$ cat src/rtl/dmem_arb_pkg.sv
// -----------------------------------------------------------------------------
// dmem_arb_pkg
// Shared types and constants for the two-port data-memory arbiter.
//   state_t      : arbiter sequencer states (IDLE -> ISSUE -> RESP -> IDLE)
//   DEF_ADDR_W   : default address width (memory depth 2**DEF_ADDR_W)
//   DEF_DATA_W   : default data width
//   PORT_CORE    : port index of the core load/store stage
//   PORT_DBG     : port index of the debug/DMA loader
// -----------------------------------------------------------------------------
package dmem_arb_pkg;

    typedef enum logic [1:0] {
        IDLE  = 2'd0,
        ISSUE = 2'd1,
        RESP  = 2'd2
    } state_t;

    localparam int DEF_ADDR_W = 8;
    localparam int DEF_DATA_W = 8;

    localparam logic PORT_CORE = 1'b0;
    localparam logic PORT_DBG  = 1'b1;

endpackage

$ cat src/rtl/dmem_arbiter_rr_arb2.sv
// -----------------------------------------------------------------------------
// rr_arb2
// Combinational two-way picker used by dmem_arbiter while it sits in IDLE.
//   req[1:0]    in   pending requests (bit 0 = core port, bit 1 = debug port)
//   last_grant  in   port that completed the previous transaction
//   winner      out  selected port index (only meaningful when |req)
//
// Build option:
//   DMEM_ARB_FIXED_PRIO_EN  defined   -> port 0 always wins contention and
//                                        last_grant is ignored (port 1 may starve)
//                           undefined -> round-robin on contention
// -----------------------------------------------------------------------------
module rr_arb2
    import dmem_arb_pkg::*;
(
    input  logic [1:0] req,
    input  logic       last_grant,
    output logic       winner
);

`ifdef DMEM_ARB_FIXED_PRIO_EN
    // last_grant is intentionally ignored in fixed-priority builds.
    logic unused_last_grant;
    assign unused_last_grant = last_grant;

    always_comb begin
        winner = PORT_CORE;
        if (!req[0] && req[1]) begin
            winner = PORT_DBG;
        end
    end
`else
    always_comb begin
        // NOTE: every output of a combinational block gets a default first,
        // so no path through the case leaves it unassigned (no latch).
        winner = PORT_CORE;
        case (req)
            2'b10:   winner = PORT_DBG;
            // Contention: hand the grant to whoever did not go last.
            2'b11:   winner = ~last_grant;
            default: winner = PORT_CORE;
        endcase
    end
`endif

endmodule

$ cat src/rtl/dmem_arbiter.sv
// -----------------------------------------------------------------------------
// dmem_arbiter
// Arbiter and sequencer in front of the 256x8 data memory. The memory acts on
// the falling clock edge and has a registered read port, so one access takes
// a single ISSUE cycle: enables are held for the full cycle, the memory
// samples them mid-cycle, and read data is captured at the closing rising edge.
//
// Ports:
//   CLK, RST               clock (rising edge), async active-low reset
//   req0/1, we0/1          request and write-select per port (0 core, 1 debug)
//   addr0/1, wdata0/1      request address / write data per port
//   ack0/1                 one-cycle completion pulse to the winner
//   rdata0/1               read data, valid with ack and held afterwards
//   mem_write_en/read_en   memory enables, one cycle, never both high
//   mem_addr, mem_wdata    latched address / write data to the memory
//   mem_rd                 registered read data from the memory
//   busy                   high while in ISSUE or RESP
//   gnt_id                 port owning the current or last transaction
//
// Build option DMEM_ARB_FIXED_PRIO_EN selects fixed priority (see rr_arb2).
// All outputs come straight from flops.
// -----------------------------------------------------------------------------
module dmem_arbiter
    import dmem_arb_pkg::*;
#(
    parameter int ADDR_W = DEF_ADDR_W,
    parameter int DATA_W = DEF_DATA_W
) (
    input  logic              CLK,
    input  logic              RST,
    input  logic              req0,
    input  logic              req1,
    input  logic              we0,
    input  logic              we1,
    input  logic [ADDR_W-1:0] addr0,
    input  logic [ADDR_W-1:0] addr1,
    input  logic [DATA_W-1:0] wdata0,
    input  logic [DATA_W-1:0] wdata1,
    output logic              ack0,
    output logic              ack1,
    output logic [DATA_W-1:0] rdata0,
    output logic [DATA_W-1:0] rdata1,
    output logic              mem_write_en,
    output logic              mem_read_en,
    output logic [ADDR_W-1:0] mem_addr,
    output logic [DATA_W-1:0] mem_wdata,
    input  logic [DATA_W-1:0] mem_rd,
    output logic              busy,
    output logic              gnt_id
);

    state_t              state_q, state_d;
    logic                last_grant_q, last_grant_d;
    logic                gnt_id_q, gnt_id_d;
    logic                mem_write_en_q, mem_write_en_d;
    logic                mem_read_en_q, mem_read_en_d;
    logic [ADDR_W-1:0]   mem_addr_q, mem_addr_d;
    logic [DATA_W-1:0]   mem_wdata_q, mem_wdata_d;
    logic                ack0_q, ack0_d;
    logic                ack1_q, ack1_d;
    logic [DATA_W-1:0]   rdata0_q, rdata0_d;
    logic [DATA_W-1:0]   rdata1_q, rdata1_d;
    logic                busy_q, busy_d;

    logic                winner;
    logic                win_we;

    rr_arb2 u_rr_arb2 (
        .req        ({req1, req0}),
        .last_grant (last_grant_q),
        .winner     (winner)
    );

    assign win_we = (winner == PORT_DBG) ? we1 : we0;

    always_comb begin
        state_d        = state_q;
        last_grant_d   = last_grant_q;
        gnt_id_d       = gnt_id_q;
        mem_write_en_d = mem_write_en_q;
        mem_read_en_d  = mem_read_en_q;
        mem_addr_d     = mem_addr_q;
        mem_wdata_d    = mem_wdata_q;
        rdata0_d       = rdata0_q;
        rdata1_d       = rdata1_q;
        // Acks are pulses: low unless the ISSUE cycle is closing.
        ack0_d         = 1'b0;
        ack1_d         = 1'b0;

        case (state_q)
            IDLE: begin
                if (req0 || req1) begin
                    gnt_id_d       = winner;
                    mem_write_en_d = win_we;
                    mem_read_en_d  = !win_we;
                    mem_addr_d     = (winner == PORT_DBG) ? addr1  : addr0;
                    mem_wdata_d    = (winner == PORT_DBG) ? wdata1 : wdata0;
                    state_d        = ISSUE;
                end
            end

            ISSUE: begin
                // The memory acted on the mid-cycle falling edge; mem_rd now
                // holds the registered read result.
                mem_write_en_d = 1'b0;
                mem_read_en_d  = 1'b0;
                ack0_d         = (gnt_id_q == PORT_CORE);
                ack1_d         = (gnt_id_q == PORT_DBG);
                if (mem_read_en_q) begin
                    if (gnt_id_q == PORT_DBG) begin
                        rdata1_d = mem_rd;
                    end else begin
                        rdata0_d = mem_rd;
                    end
                end
                state_d = RESP;
            end

            RESP: begin
                // Requester drops req at the edge ending this cycle, so the
                // next IDLE only sees genuinely new requests.
                last_grant_d = gnt_id_q;
                state_d      = IDLE;
            end

            default: begin
                state_d = IDLE;
            end
        endcase

        busy_d = (state_d != IDLE);
    end

    always_ff @(posedge CLK or negedge RST) begin
        if (!RST) begin
            state_q        <= IDLE;
            // Port 0 wins the first contention after reset.
            last_grant_q   <= PORT_DBG;
            gnt_id_q       <= PORT_CORE;
            mem_write_en_q <= 1'b0;
            mem_read_en_q  <= 1'b0;
            mem_addr_q     <= '0;
            mem_wdata_q    <= '0;
            ack0_q         <= 1'b0;
            ack1_q         <= 1'b0;
            rdata0_q       <= '0;
            rdata1_q       <= '0;
            busy_q         <= 1'b0;
        end else begin
            // NOTE: sequential state uses non-blocking assignments so every
            // flop samples the pre-edge values of the others.
            state_q        <= state_d;
            last_grant_q   <= last_grant_d;
            gnt_id_q       <= gnt_id_d;
            mem_write_en_q <= mem_write_en_d;
            mem_read_en_q  <= mem_read_en_d;
            mem_addr_q     <= mem_addr_d;
            mem_wdata_q    <= mem_wdata_d;
            ack0_q         <= ack0_d;
            ack1_q         <= ack1_d;
            rdata0_q       <= rdata0_d;
            rdata1_q       <= rdata1_d;
            busy_q         <= busy_d;
        end
    end

    assign ack0         = ack0_q;
    assign ack1         = ack1_q;
    assign rdata0       = rdata0_q;
    assign rdata1       = rdata1_q;
    assign mem_write_en = mem_write_en_q;
    assign mem_read_en  = mem_read_en_q;
    assign mem_addr     = mem_addr_q;
    assign mem_wdata    = mem_wdata_q;
    assign busy         = busy_q;
    assign gnt_id       = gnt_id_q;

endmodule
$ cat config.mk
export PLATFORM = ihp-sg13g2
export DESIGN_NAME = dmem_arbiter
export DESIGN_NICKNAME = d
export VERILOG_FILES = /design/src/rtl/dmem_arb_pkg.sv /design/src/rtl/dmem_arbiter_rr_arb2.sv /design/src/rtl/dmem_arbiter.sv
export SDC_FILE = /design/constraint.sdc
export NUM_CORES = 1
export LEC_CHECK = 0
export ABC_AREA = 1
export BUFFER_PORTS_ARGS = -buffer_cell sg13g2_buf_4
export CORE_AREA = 18 18 91 130
export DETAILED_ROUTE_END_ITERATION = 16
export DIE_AREA = 0 0 109 148
export GPL_TIMING_DRIVEN = 0
export MAX_ROUTING_LAYER = Metal4
export PLACE_DENSITY = 0.73
export SLEW_MARGIN = 30
export SYNTH_ARGS = -nofsm -noshare
export SYNTH_HDL_FRONTEND = slang
export SYNTH_HIERARCHICAL = 1
export SYNTH_SLANG_ARGS = --single-unit
$ cat constraint.sdc
create_clock -name CLK -period 1.1 [get_ports CLK]
set_input_delay 0.22 -clock CLK [delete_from_list [all_inputs] [get_ports CLK]]
set_output_delay 0.22 -clock CLK [all_outputs]
set_load 0.005 [all_outputs]
==> summary.txt, run 1 <==
Outcome
  – Outcome: completed

GRT
  – First-pass GRT wire length: approximately 12000 µm
  – Initial antenna violation count: 0
  – Largest net degree at the start of global routing: 9
  – All-layer global routing usage: 0.100
  – Vias in the first global route: ~1900
  – GRT Residual Overflow: 0

Synth
  – Syn Area/Cell: 15.1 µm²
  – Mapped Area: 3490 µm²
  – Yosys reg bits: 41
  – Yosys warnings: 4
  – Synth unique cells: 17
  – Post-synthesis sequential area ratio: 0.575
  – Syn Inst Count: 232
  – Net count after synthesis: 278

STA
  – Max-fanout violation count: 0
  – Final Setup Violations: 0
  – Setup TNS Final: 0 ns
  – Worst setup margin: 0.0613 ns
  – Final worst-path cycle share: 0.944
  – Fmax: 963 MHz
  – Slew headroom: 0.907
  – Slew Limit Fails: 0
  – Worst Max-Slew Pin Slew: 0.234 ns
  – Final worst path period need: just over 1 ns
  – Final Skew: 0.00433 ns
  – Final Hold Fails: 0

Power and ir drop
  – Static leakage power: 215 nW
  – Cell Pwr Density: 1140 nW/µm²
  – Pint: 0.00438 W
  – Switching Fraction: 0.244
  – Part of the power in the clock network: 0.114
  – Sequential group share of total power: 0.559
  – Net Sw Power: 0.00142 W
  – Max VDD drop: ~10 mV
  – Combinational power share: 0.328

Clock network
  – Hold buffers post-CTS: 0
  – Reg clk slew, reported paths: 0.05 ns
  – Clock sink count: 41
  – Clock Latency Late Sink: 0.23 ns
  – Num CTS Buffers: 9
  – CTS HTree Levels: 3
  – Clock Tree Root: buf_4
  – Clock buffer depth: 2
  – CTS tree: done

Placed design
  – Place WS: -0.182 ns
  – Placed cell count: 332
  – Port bufs: 83
  – GP Congestion: 0.644
  – Placed Instance Area: slightly below 5000 µm²
  – DP HPWL: 6490 µm

Worst setup path
  – RR Endpoint: mem_addr[6]
  – Crit Path Max Fanout: 8
  – CP Data Required Time: 1.21 ns
  – Most frequent CP cell: nand2_1
  – R2R cell count: 10
  – CP arrival: 1.15 ns
  – Setup CP Type: reg2reg
  – Critical Path Start Type: flop
  – Slowest Stage Delay on Critical Path: approximately 0.19 ns
  – Crit. End Element: flop
  – CP Cell Sequence: inv_1 -> a21oi_2 -> buf_2 -> buf_4 -> buf_2 -> buf_4 -> nand2_1 -> o21ai_1 -> nand2_1 -> nand2_1
  – Worst r2r src: last_grant_q
  – Slowest CP cell: dfrbpq_1
  – FF-to-FF setup slack: 0.06 ns

Detailed routing
  – Via density: between 5 and 6
  – WL Metal2: 4540 µm
  – Metal3 wire len: 3080 µm
  – DR pass1 iterations: 4
  – Initial DRC Count: between 60 and 70
  – Wire per inst: 22.4 µm
  – Vias: 1777
  – Metal4 WL: roughly 190 µm
  – DR DRC count: 0
  – Post-route ant nets: 0
  – Routed WL: 7810 µm

Floorplan
  – Core box area: 7950 µm²
  – DIE HEIGHT: around 150 µm
  – # Taps: 0
  – DIE WIDTH: ~110 µm
  – Full die area: 16100 µm²
  – Initial core utilization: 0.440
  – I/O pins: 84
  – FP Rows: 29

Final layout
  – P&R area growth vs syn: 45.0%
  – Share of layout cells above drive strength 1: 0.350
  – Finished Core Util: 0.638
  – Fill count: ~430
  – Ant. Diodes: 0
  – Final Non-Filler Cells: about 350
  – Final Cell Area: 5070 µm²
  – Nets: 390

Hold path
  – Hold Crit Class: in2reg
  – Hold Path Cell Cnt: 3
  – Min-delay src: mem_rd[4]
  – Hold Path Sink: rdata0[4]

Run
  – Maxcap violations: 0
## metrics by stage
| stage | hold WS (ns) | total power, W |
|---|---|---|
| 3_3_place_gp | 0.278 | 0.00499 |
| 2_1_floorplan | 0.268 | 0.00392 |
| 4_1_cts | 0.154 | 0.00580 |
| 5_1_grt | 0.145 | 0.00613 |
| 3_5_place_dp | 0.280 | 0.00513 |
| 6_report | 0.164 | 0.00579 |
## how the worst max path moves through the flow
stage,start,end
5_1_grt,mem_read_en,rdata1[7]
4_1_cts,state_q[1],mem_addr[2]
6_report,last_grant_q,mem_addr[6]
3_5_place_dp,req1,mem_addr[0]
2_1_floorplan,req1,mem_addr[0]
3_3_place_gp,req1,mem_wdata[6]
## power by group through the flow
stage          registers, W  logic (W)  clock network (W)
5_1_grt             0.00329    0.00211           0.000731
6_report            0.00324    0.00190           0.000657
4_1_cts             0.00324    0.00189           0.000676
2_1_floorplan       0.00322   0.000708                  0
3_5_place_dp        0.00326    0.00187                  0
3_3_place_gp        0.00324    0.00175                  0
## state kept, by name (all words and copies together) (netlist names)
name	cells
mem_addr	8
mem_wdata	8
rdata0	8
rdata1	8
state_q	2
ack0	1
ack1	1
busy	1
gnt_id	1
last_grant_q	1
mem_read_en	1
mem_write_en	1
## Yosys cell counts
cell / number / area (µm²)
nand2_2: 4 / 43.5
buf_1: 1 / 7.26
inv_4: 1 / 10.9
a21oi_2: 1 / 14.5
buf_8: 1 / 23.6
buf_4: 1 / 14.5
o21ai_1: 17 / 154
nand3_1: 18 / 163
inv_2: 1 / 7.26
nor2_1: 2 / 14.5
dfrbpq_1: 41 / 2010
nor2b_1: 1 / 9.07
nor3_2: 1 / 16.3
inv_1: 23 / 125
nand2_1: 111 / 806
nor2_2: 2 / 21.8
buf_2: 6 / 54.4
## kinds of logic after synthesis
group,after synthesis,synth area share
buffers and inverters,34,0.0696
and+or+nand+nor,139,0.307
AOI/OAI and AO/OA,18,0.0483
DFF,41,0.575
## final cells by class
type,count,area (µm²),area share
sequential,41,2010,0.397
timing repair buffer,101,1390,0.274
multi-input combinational,157,1240,0.245
inverter,25,143,0.0283
clock buffer,9,131,0.0258
buffer,9,114,0.0226
clock inverter,7,38.1,0.00752
## worst max-delay path: cells and delay by family, from the launching register on
| family | cells | cell delay [ns] |
|---|---|---|
| flops | 1 | 0.19 |
| buf+inv | 5 | 0.46 |
| simple gates | 3 | 0.17 |
| compound gates | 2 | 0.12 |
## what timing repair did
| item | in CTS | in global routing |
|---|---|---|
| gates cloned | 0 | 0 |
| resized for setup | 6 | 11 |
| setup buffers | 0 | 1 |
| pin swaps | 0 | 1 |
| endpoints found under the setup margin | 21 | 29 |
## layout by cell type, fill, tap and decap left out, drive strengths merged
cell and n:
o21ai 17, nor2b 1, nand3 18, a21oi 1, nor2 4, buf 119, nor3 1, dfrbpq 41
inv 32, nand2 115
## layer usage
metal,GRT usage,vias to the layer above,share of wire
Metal4,0,0,0.024
Metal2,0.199,778,0.58
Metal5,-,-,0
Metal3,0.101,23,0.39
Metal1,-,976,-
(Power assumes the default switching activity.)
==> run 2, diff against run 1 <==
PLACE_DENSITY = 0.86   (was 0.73)
==> run 2 against run 1 <==
Effect of this change: clock skew decreased by 0.00080 ns; wire length up 3.5%; first-iteration DRC count unchanged; die area stayed put; critical path type unchanged.
==> summary.txt, run 2 (synthesis results as in run 1) <==
Clock network
  – Clock Latency Late Sink: 0.22 ns (about the same)
  – CTS tree: done
  – Clock Tree Root: buf_4
  – Num CTS Buffers: 9 (unchanged)
  – Reg clk slew, reported paths: 0.04 ns (about the same)
  – Clock buffer depth: 2 (unchanged)
  – Clock sink count: 41 (unchanged)
  – CTS HTree Levels: 3 (unchanged)

Outcome
  – Outcome: completed

Final layout
  – P&R area growth vs syn: 45.2%
  – Final Cell Area: 5070 µm² (+0.14%)
  – Ant. Diodes: 0 (unchanged)
  – Commonest non-fill, non-tap cell in the layout: nand2_1
  – Final Non-Filler Cells: 353 (+1.1%)
  – Nets: 394 (+1.0%)
  – Fill count: 438 (+1.6%)
  – Most frequent cells in the layout: 111 x nand2_1, 95 x buf_4, 39 x dfrbpq_1
  – Share of layout cells above drive strength 1: 0.346 (-0.00396)

Detailed routing
  – Routed WL: 8080 µm (+3.5%)
  – DR DRC count: 0 (unchanged)
  – Post-route ant nets: 0 (unchanged)
  – Initial DRC Count: 61 (unchanged)
  – Via density: 5.15 (+1.1%)
  – DR pass1 iterations: 4 (unchanged)
  – Vias: 1817 (+2.3%)
  – Wire per inst: 22.9 µm (+2.3%)

STA
  – Final worst path period need: 0.997 ns (-0.0418 ns)
  – Final Setup Violations: 0 (unchanged)
  – Worst Max-Slew Pin Slew: 0.250 ns (+0.0162 ns)
  – Final worst-path cycle share: 0.906 (-0.0380)
  – Max-fanout violation count: 0 (unchanged)
  – Final Skew: 0.00353 ns (-0.000796 ns)
  – RSZ-0062 raised after global routing: no
  – Fmax: 1000 MHz (+4.2%)
  – Final Hold Fails: 0 (unchanged)
  – Slew Limit Fails: 0 (unchanged)
  – Slew headroom: 0.900 (-0.00647)

Floorplan
  – DIE HEIGHT: 148 µm (unchanged)
  – Core box area: 7950 µm² (unchanged)
  – Full die area: 16100 µm² (unchanged)
  – DIE WIDTH: 109 µm (unchanged)
  – I/O pins: 84 (unchanged)
  – FP Rows: 29 (unchanged)
  – Initial core utilization: 0.440 (unchanged)
  – # Taps: 0 (unchanged)

GRT
  – Largest net degree at the start of global routing: 9 (unchanged)
  – Vias in the first global route: 1864 (-2.0%)
  – GRT Residual Overflow: 0 (unchanged)
  – First-pass GRT wire length: 12800 µm (+3.8%)
  – Initial antenna violation count: 0 (unchanged)
  – All-layer global routing usage: 0.104 (+0.00404)

Placed design
  – GP Congestion: 0.642 (-0.39%)
  – Placed Instance Area: 4820 µm² (unchanged)
  – Port bufs: 83 (unchanged)
  – DP HPWL: 6900 µm (+6.3%)
  – Placed cell count: 332 (unchanged)

Worst setup path
  – Setup CP Type: reg2reg
  – Critical Path Start Type: flop
  – Slowest Stage Delay on Critical Path: 0.22 ns (+0.03 ns)
  – Crit. End Element: flop
  – CP top delay family: simple AND/OR/NAND/NOR gates
  – Slowest CP cell: dfrbpq_1
  – CP Data Required Time: 1.21 ns (about the same)
  – CP arrival: 1.10 ns (-0.05 ns)
  – CP Cell Sequence: nand2_2 -> nor2_2 -> buf_2 -> nand2_2 -> nand2_1 -> nand2_1
  – WP buf/inv: 1 (-4)
  – Crit Path Max Fanout: 8 (unchanged)

Power and ir drop
  – Cell Pwr Density: 1150 nW/µm² (+0.42%)
  – Max VDD drop: 12.6 mV (+23%)
  – Static leakage power: 213 nW (-0.65%)

Run
  – Maxcap violations: 0 (unchanged)

Hold path
  – Hold Crit Class: in2reg
-- run 2: final timing paths --
kind,to,cells after the start,slack [ns],start
worst max-delay path,rdata0[1],6,0.10,state_q[0]
worst min-delay path,rdata0[6],3,0.17,mem_rd[6]
worst max register to register,rdata0[1],6,0.10,state_q[0]
worst min register to register,mem_wdata[7],2,0.29,mem_wdata[7]
max in group asynchronous,rdata0[2],3,0.38,RST
min in group asynchronous,rdata1[7],2,0.40,RST
-- run 2: power breakdown --
part           internal [W]  total [W]  switching, W
registers           0.00298    0.00324      0.000258
clock network      0.000319   0.000654      0.000335
logic               0.00109    0.00193      0.000843
total               0.00439    0.00582       0.00144
-- run 2: layer usage --
metal / wire length (µm) / vias to the layer above / part of all wire / global-route usage
Metal3: 3160 / 38 / 0.39 / 0.0994
Metal2: 4590 / 794 / 0.57 / 0.212
Metal5: 0 / - / 0 / -
Metal1: - / 985 / - / -
Metal4: 327 / 0 / 0.040 / 0.00274
-- run 2: layout make-up --
type                            instances  area, µm²  share of cell area
Timing Repair Buffer                  105       1410               0.277
Clock buffer                            9        131              0.0257
Multi-Input combinational cell        157       1240               0.245
Clock inverter                          7       38.1             0.00751
Sequential cell                        41       2010               0.396
Buffer                                  9       99.8              0.0197
Inverter                               25        143              0.0282
-- run 2: worst reg2reg max path, stage by stage, from the launching register on --
cell	delay, ns
dfrbpq_1	0.22
nand2_2	0.10
nor2_2	0.12
buf_2	0.16
nand2_2	0.14
nand2_1	0.08
nand2_1	0.05
-- run 2: what timing repair did --
item,CTS,global route
pin swaps,0,1
setup buffers,0,5
setup endpoints to repair,22,31
hold buffers,0,0
gates resized for setup,5,11
-- run 2: per-stage QoR --
stage / power, W / utilization / TNS, ns / hold WS (ns) / setup WS (ns)
3_5_place_dp: 0.00516 / 0.607 / -1.95 / 0.280 / -0.186
5_1_grt: 0.00618 / 0.639 / 0 / 0.159 / 0.00345
6_report: 0.00582 / 0.639 / 0 / 0.172 / 0.103
3_3_place_gp: 0.00499 / 0.591 / 0 / 0.278 / 0.0941
2_1_floorplan: 0.00392 / - / 0 / 0.268 / 0.277
4_1_cts: 0.00582 / 0.629 / 0 / 0.165 / 0.00118
==> run 3, diff against run 2 <==
CELL_PAD_IN_SITES_DETAIL_PLACEMENT = 0   (was not set)
CELL_PAD_IN_SITES_GLOBAL_PLACEMENT = 1   (was not set)
CORE_AREA = 18 18 99 142   (was 18 18 91 130)
DIE_AREA = 0 0 117 160   (was 0 0 109 148)
PLACE_DENSITY = 0.91   (was 0.86)
==> run 3 against run 2 <==
Effect of this change: combinational power about the same; sequential cell count unchanged; power is essentially flat; cell count increased by 0.57%; critical path type unchanged; largest power group unchanged.
==> summary.txt, run 3 (synthesis results as in run 1) <==
Placed design
  – Place WS: -0.185 ns (+0.00105 ns)
  – Port bufs: 83 (unchanged)
  – Placed cell count: 334 (+0.60%)
  – DP HPWL: 6900 µm (about the same)
  – GP Congestion: 0.635 (-0.97%)

STA
  – Setup TNS Final: 0 ns (unchanged)
  – Fmax: 996 MHz (-0.66%)
  – Final worst-path cycle share: 0.912 (+0.00606)
  – Worst Max-Slew Pin Slew: 0.234 ns (-0.0166 ns)
  – Final Hold Fails: 0 (unchanged)
  – Max-fanout violation count: 0 (unchanged)
  – Worst setup margin: 0.0964 ns (-0.00667 ns)
  – Final worst path period need: 1.00 ns (+0.00667 ns)
  – Slew headroom: 0.907 (+0.00663)
  – Final Skew: 0.00286 ns (-0.000669 ns)
  – Final Setup Violations: 0 (unchanged)
  – Slew Limit Fails: 0 (unchanged)
  – RSZ-0062 raised after global routing: no

Floorplan
  – Initial core utilization: 0.358 (-0.0816)
  – Full die area: 18700 µm² (+16%)
  – I/O pins: 84 (unchanged)
  – DIE WIDTH: 117 µm (+7.3%)
  – FP Rows: 32 (+10%)
  – # Taps: 0 (unchanged)
  – DIE HEIGHT: 160 µm (+8.1%)
  – Core box area: 9750 µm² (+23%)

Final layout
  – Nets: 396 (+0.51%)
  – Most frequent cells in the layout: 111 x nand2_1, 96 x buf_4, 40 x dfrbpq_1
  – Footprint of the multi-input gates: 1240 µm² (unchanged)
  – Ant. Diodes: 0 (unchanged)
  – Seq. cell area: 2010 µm² (about the same)
  – Share of layout cells above drive strength 1: 0.338 (-0.00758)
  – P&R area growth vs syn: 45.7%
  – Fill count: 581 (+33%)
  – Final Non-Filler Cells: 355 (+0.57%)
  – Commonest non-fill, non-tap cell in the layout: nand2_1

Worst setup path
  – Stages on worst setup path: 9 (+3)
  – Slowest Stage Delay on Critical Path: 0.19 ns (-0.03 ns)
  – Setup CP Type: reg2reg
  – CP Data Required Time: 1.22 ns (about the same)
  – CP arrival: 1.12 ns (+0.02 ns)
  – Critical Path Start Type: flop
  – Slowest CP cell: dfrbpq_1
  – WP buf/inv: 5 (+4)
  – CP top delay family: buffers and inverters
  – CP Cell Sequence: inv_1 -> a21oi_2 -> buf_2 -> buf_4 -> buf_2 -> buf_4 -> o21ai_1 -> nand2_1 -> nand2_1
  – Crit. End Element: flop
  – Crit Path Max Fanout: 8 (unchanged)
  – R2R cell count: 9 (+3)

GRT
  – GRT Residual Overflow: 0 (unchanged)
  – Vias in the first global route: 1810 (-2.9%)
  – Largest net degree at the start of global routing: 9 (unchanged)
  – Initial antenna violation count: 0 (unchanged)
  – All-layer global routing usage: 0.0885 (-0.0157)
  – First-pass GRT wire length: 12400 µm (-2.6%)

Outcome
  – Outcome: completed

Detailed routing
  – Via density: 5.06 (-1.7%)
  – Metal4 WL: 252 µm (-23%)
  – WL Metal2: 4900 µm (+6.7%)
  – Initial DRC Count: 80 (+31%)
  – Metal3 wire len: 3090 µm (-2.2%)
  – DR pass1 iterations: 4 (unchanged)
  – DR DRC count: 0 (unchanged)
  – Vias: 1796 (-1.2%)
  – Wire per inst: 23.2 µm (+1.4%)
  – Top Metal Used: Metal4
  – Routed WL: 8240 µm (+2.0%)
  – Post-route ant nets: 0 (unchanged)

Hold path
  – Hold Path Cell Cnt: 3 (unchanged)
  – Hold Crit Class: in2reg

Clock network
  – Clock Latency Late Sink: 0.23 ns (about the same)
  – Clock sink count: 41 (unchanged)
  – Clock buffer depth: 2 (unchanged)
  – CTS HTree Levels: 3 (unchanged)
  – Reg clk slew, reported paths: 0.04 ns (about the same)
  – Num CTS Buffers: 9 (unchanged)
  – CTS tree: done
  – Clock Tree Root: buf_4
  – Hold buffers post-CTS: 0 (unchanged)

Power and ir drop
  – Cell Pwr Density: 1140 nW/µm² (-0.31%)
  – Max VDD drop: 8.54 mV (-32%)
  – Static leakage power: 326 nW (+53%)

Run
  – Maxcap violations: 0 (unchanged)
[run 3: cell count changes in the layout (fill, tap and decap cells not counted), sizes merged]
cell,previous run,this run
buf,123,125
[run 3: worst paths after layout]
kind	slack (ns)	from	endpoint
worst max register to register	0.1	last_grant_q	mem_addr[0]
worst min-delay path	0.16	mem_rd[2]	rdata1[2]
worst min register to register	0.29	mem_wdata[7]	mem_wdata[7]
worst max-delay path	0.1	last_grant_q	mem_addr[0]
max in group asynchronous	0.33	RST	gnt_id
min in group asynchronous	0.46	RST	rdata1[7]
[run 3: worst reg2reg max path, stage by stage (launching register included)]
cell and delay [ns]:
dfrbpq_1 0.19, inv_1 0.04, a21oi_2 0.06, buf_2 0.08, buf_4 0.11, buf_2 0.11
buf_4 0.12, o21ai_1 0.07, nand2_1 0.05, nand2_1 0.05
[run 3: area by class of cell]
| type | instances | share of cell area |
|---|---|---|
| Buffer | 9 | 0.0196 |
| Multi-Input combinational cell | 157 | 0.244 |
| Timing Repair Buffer | 107 | 0.280 |
| Inverter | 25 | 0.0282 |
| Clock buffer | 9 | 0.0257 |
| Sequential cell | 41 | 0.395 |
| Clock inverter | 7 | 0.00748 |
[run 3: routing by layer]
metal / up-vias / track usage
Metal5: - / -
Metal4: 0 / 0
Metal3: 38 / 0.0825
Metal2: 769 / 0.185
Metal1: 989 / -
[run 3: what timing repair did]
action,in CTS,in global routing
pin swaps,1,2
resized for setup,5,10
setup buffers,0,5
setup endpoints to repair,24,29
[run 3: power by group]
group | switching, W | internal (W)
clock network | 0.000343 | 0.000319
registers | 0.000251 | 0.00298
logic | 0.000844 | 0.00109
[run 3: per-stage QoR]
step                instance area [µm²]  hold slack [ns]   util  total power, W
global placement                   4700            0.278  0.482         0.00501
CTS                                5020            0.151  0.514         0.00583
finish                             5090            0.163  0.522         0.00583
floorplan                          3490            0.268      -         0.00392
global route                       5090            0.141  0.522         0.00620
detailed placement                 4840            0.281  0.496         0.00515
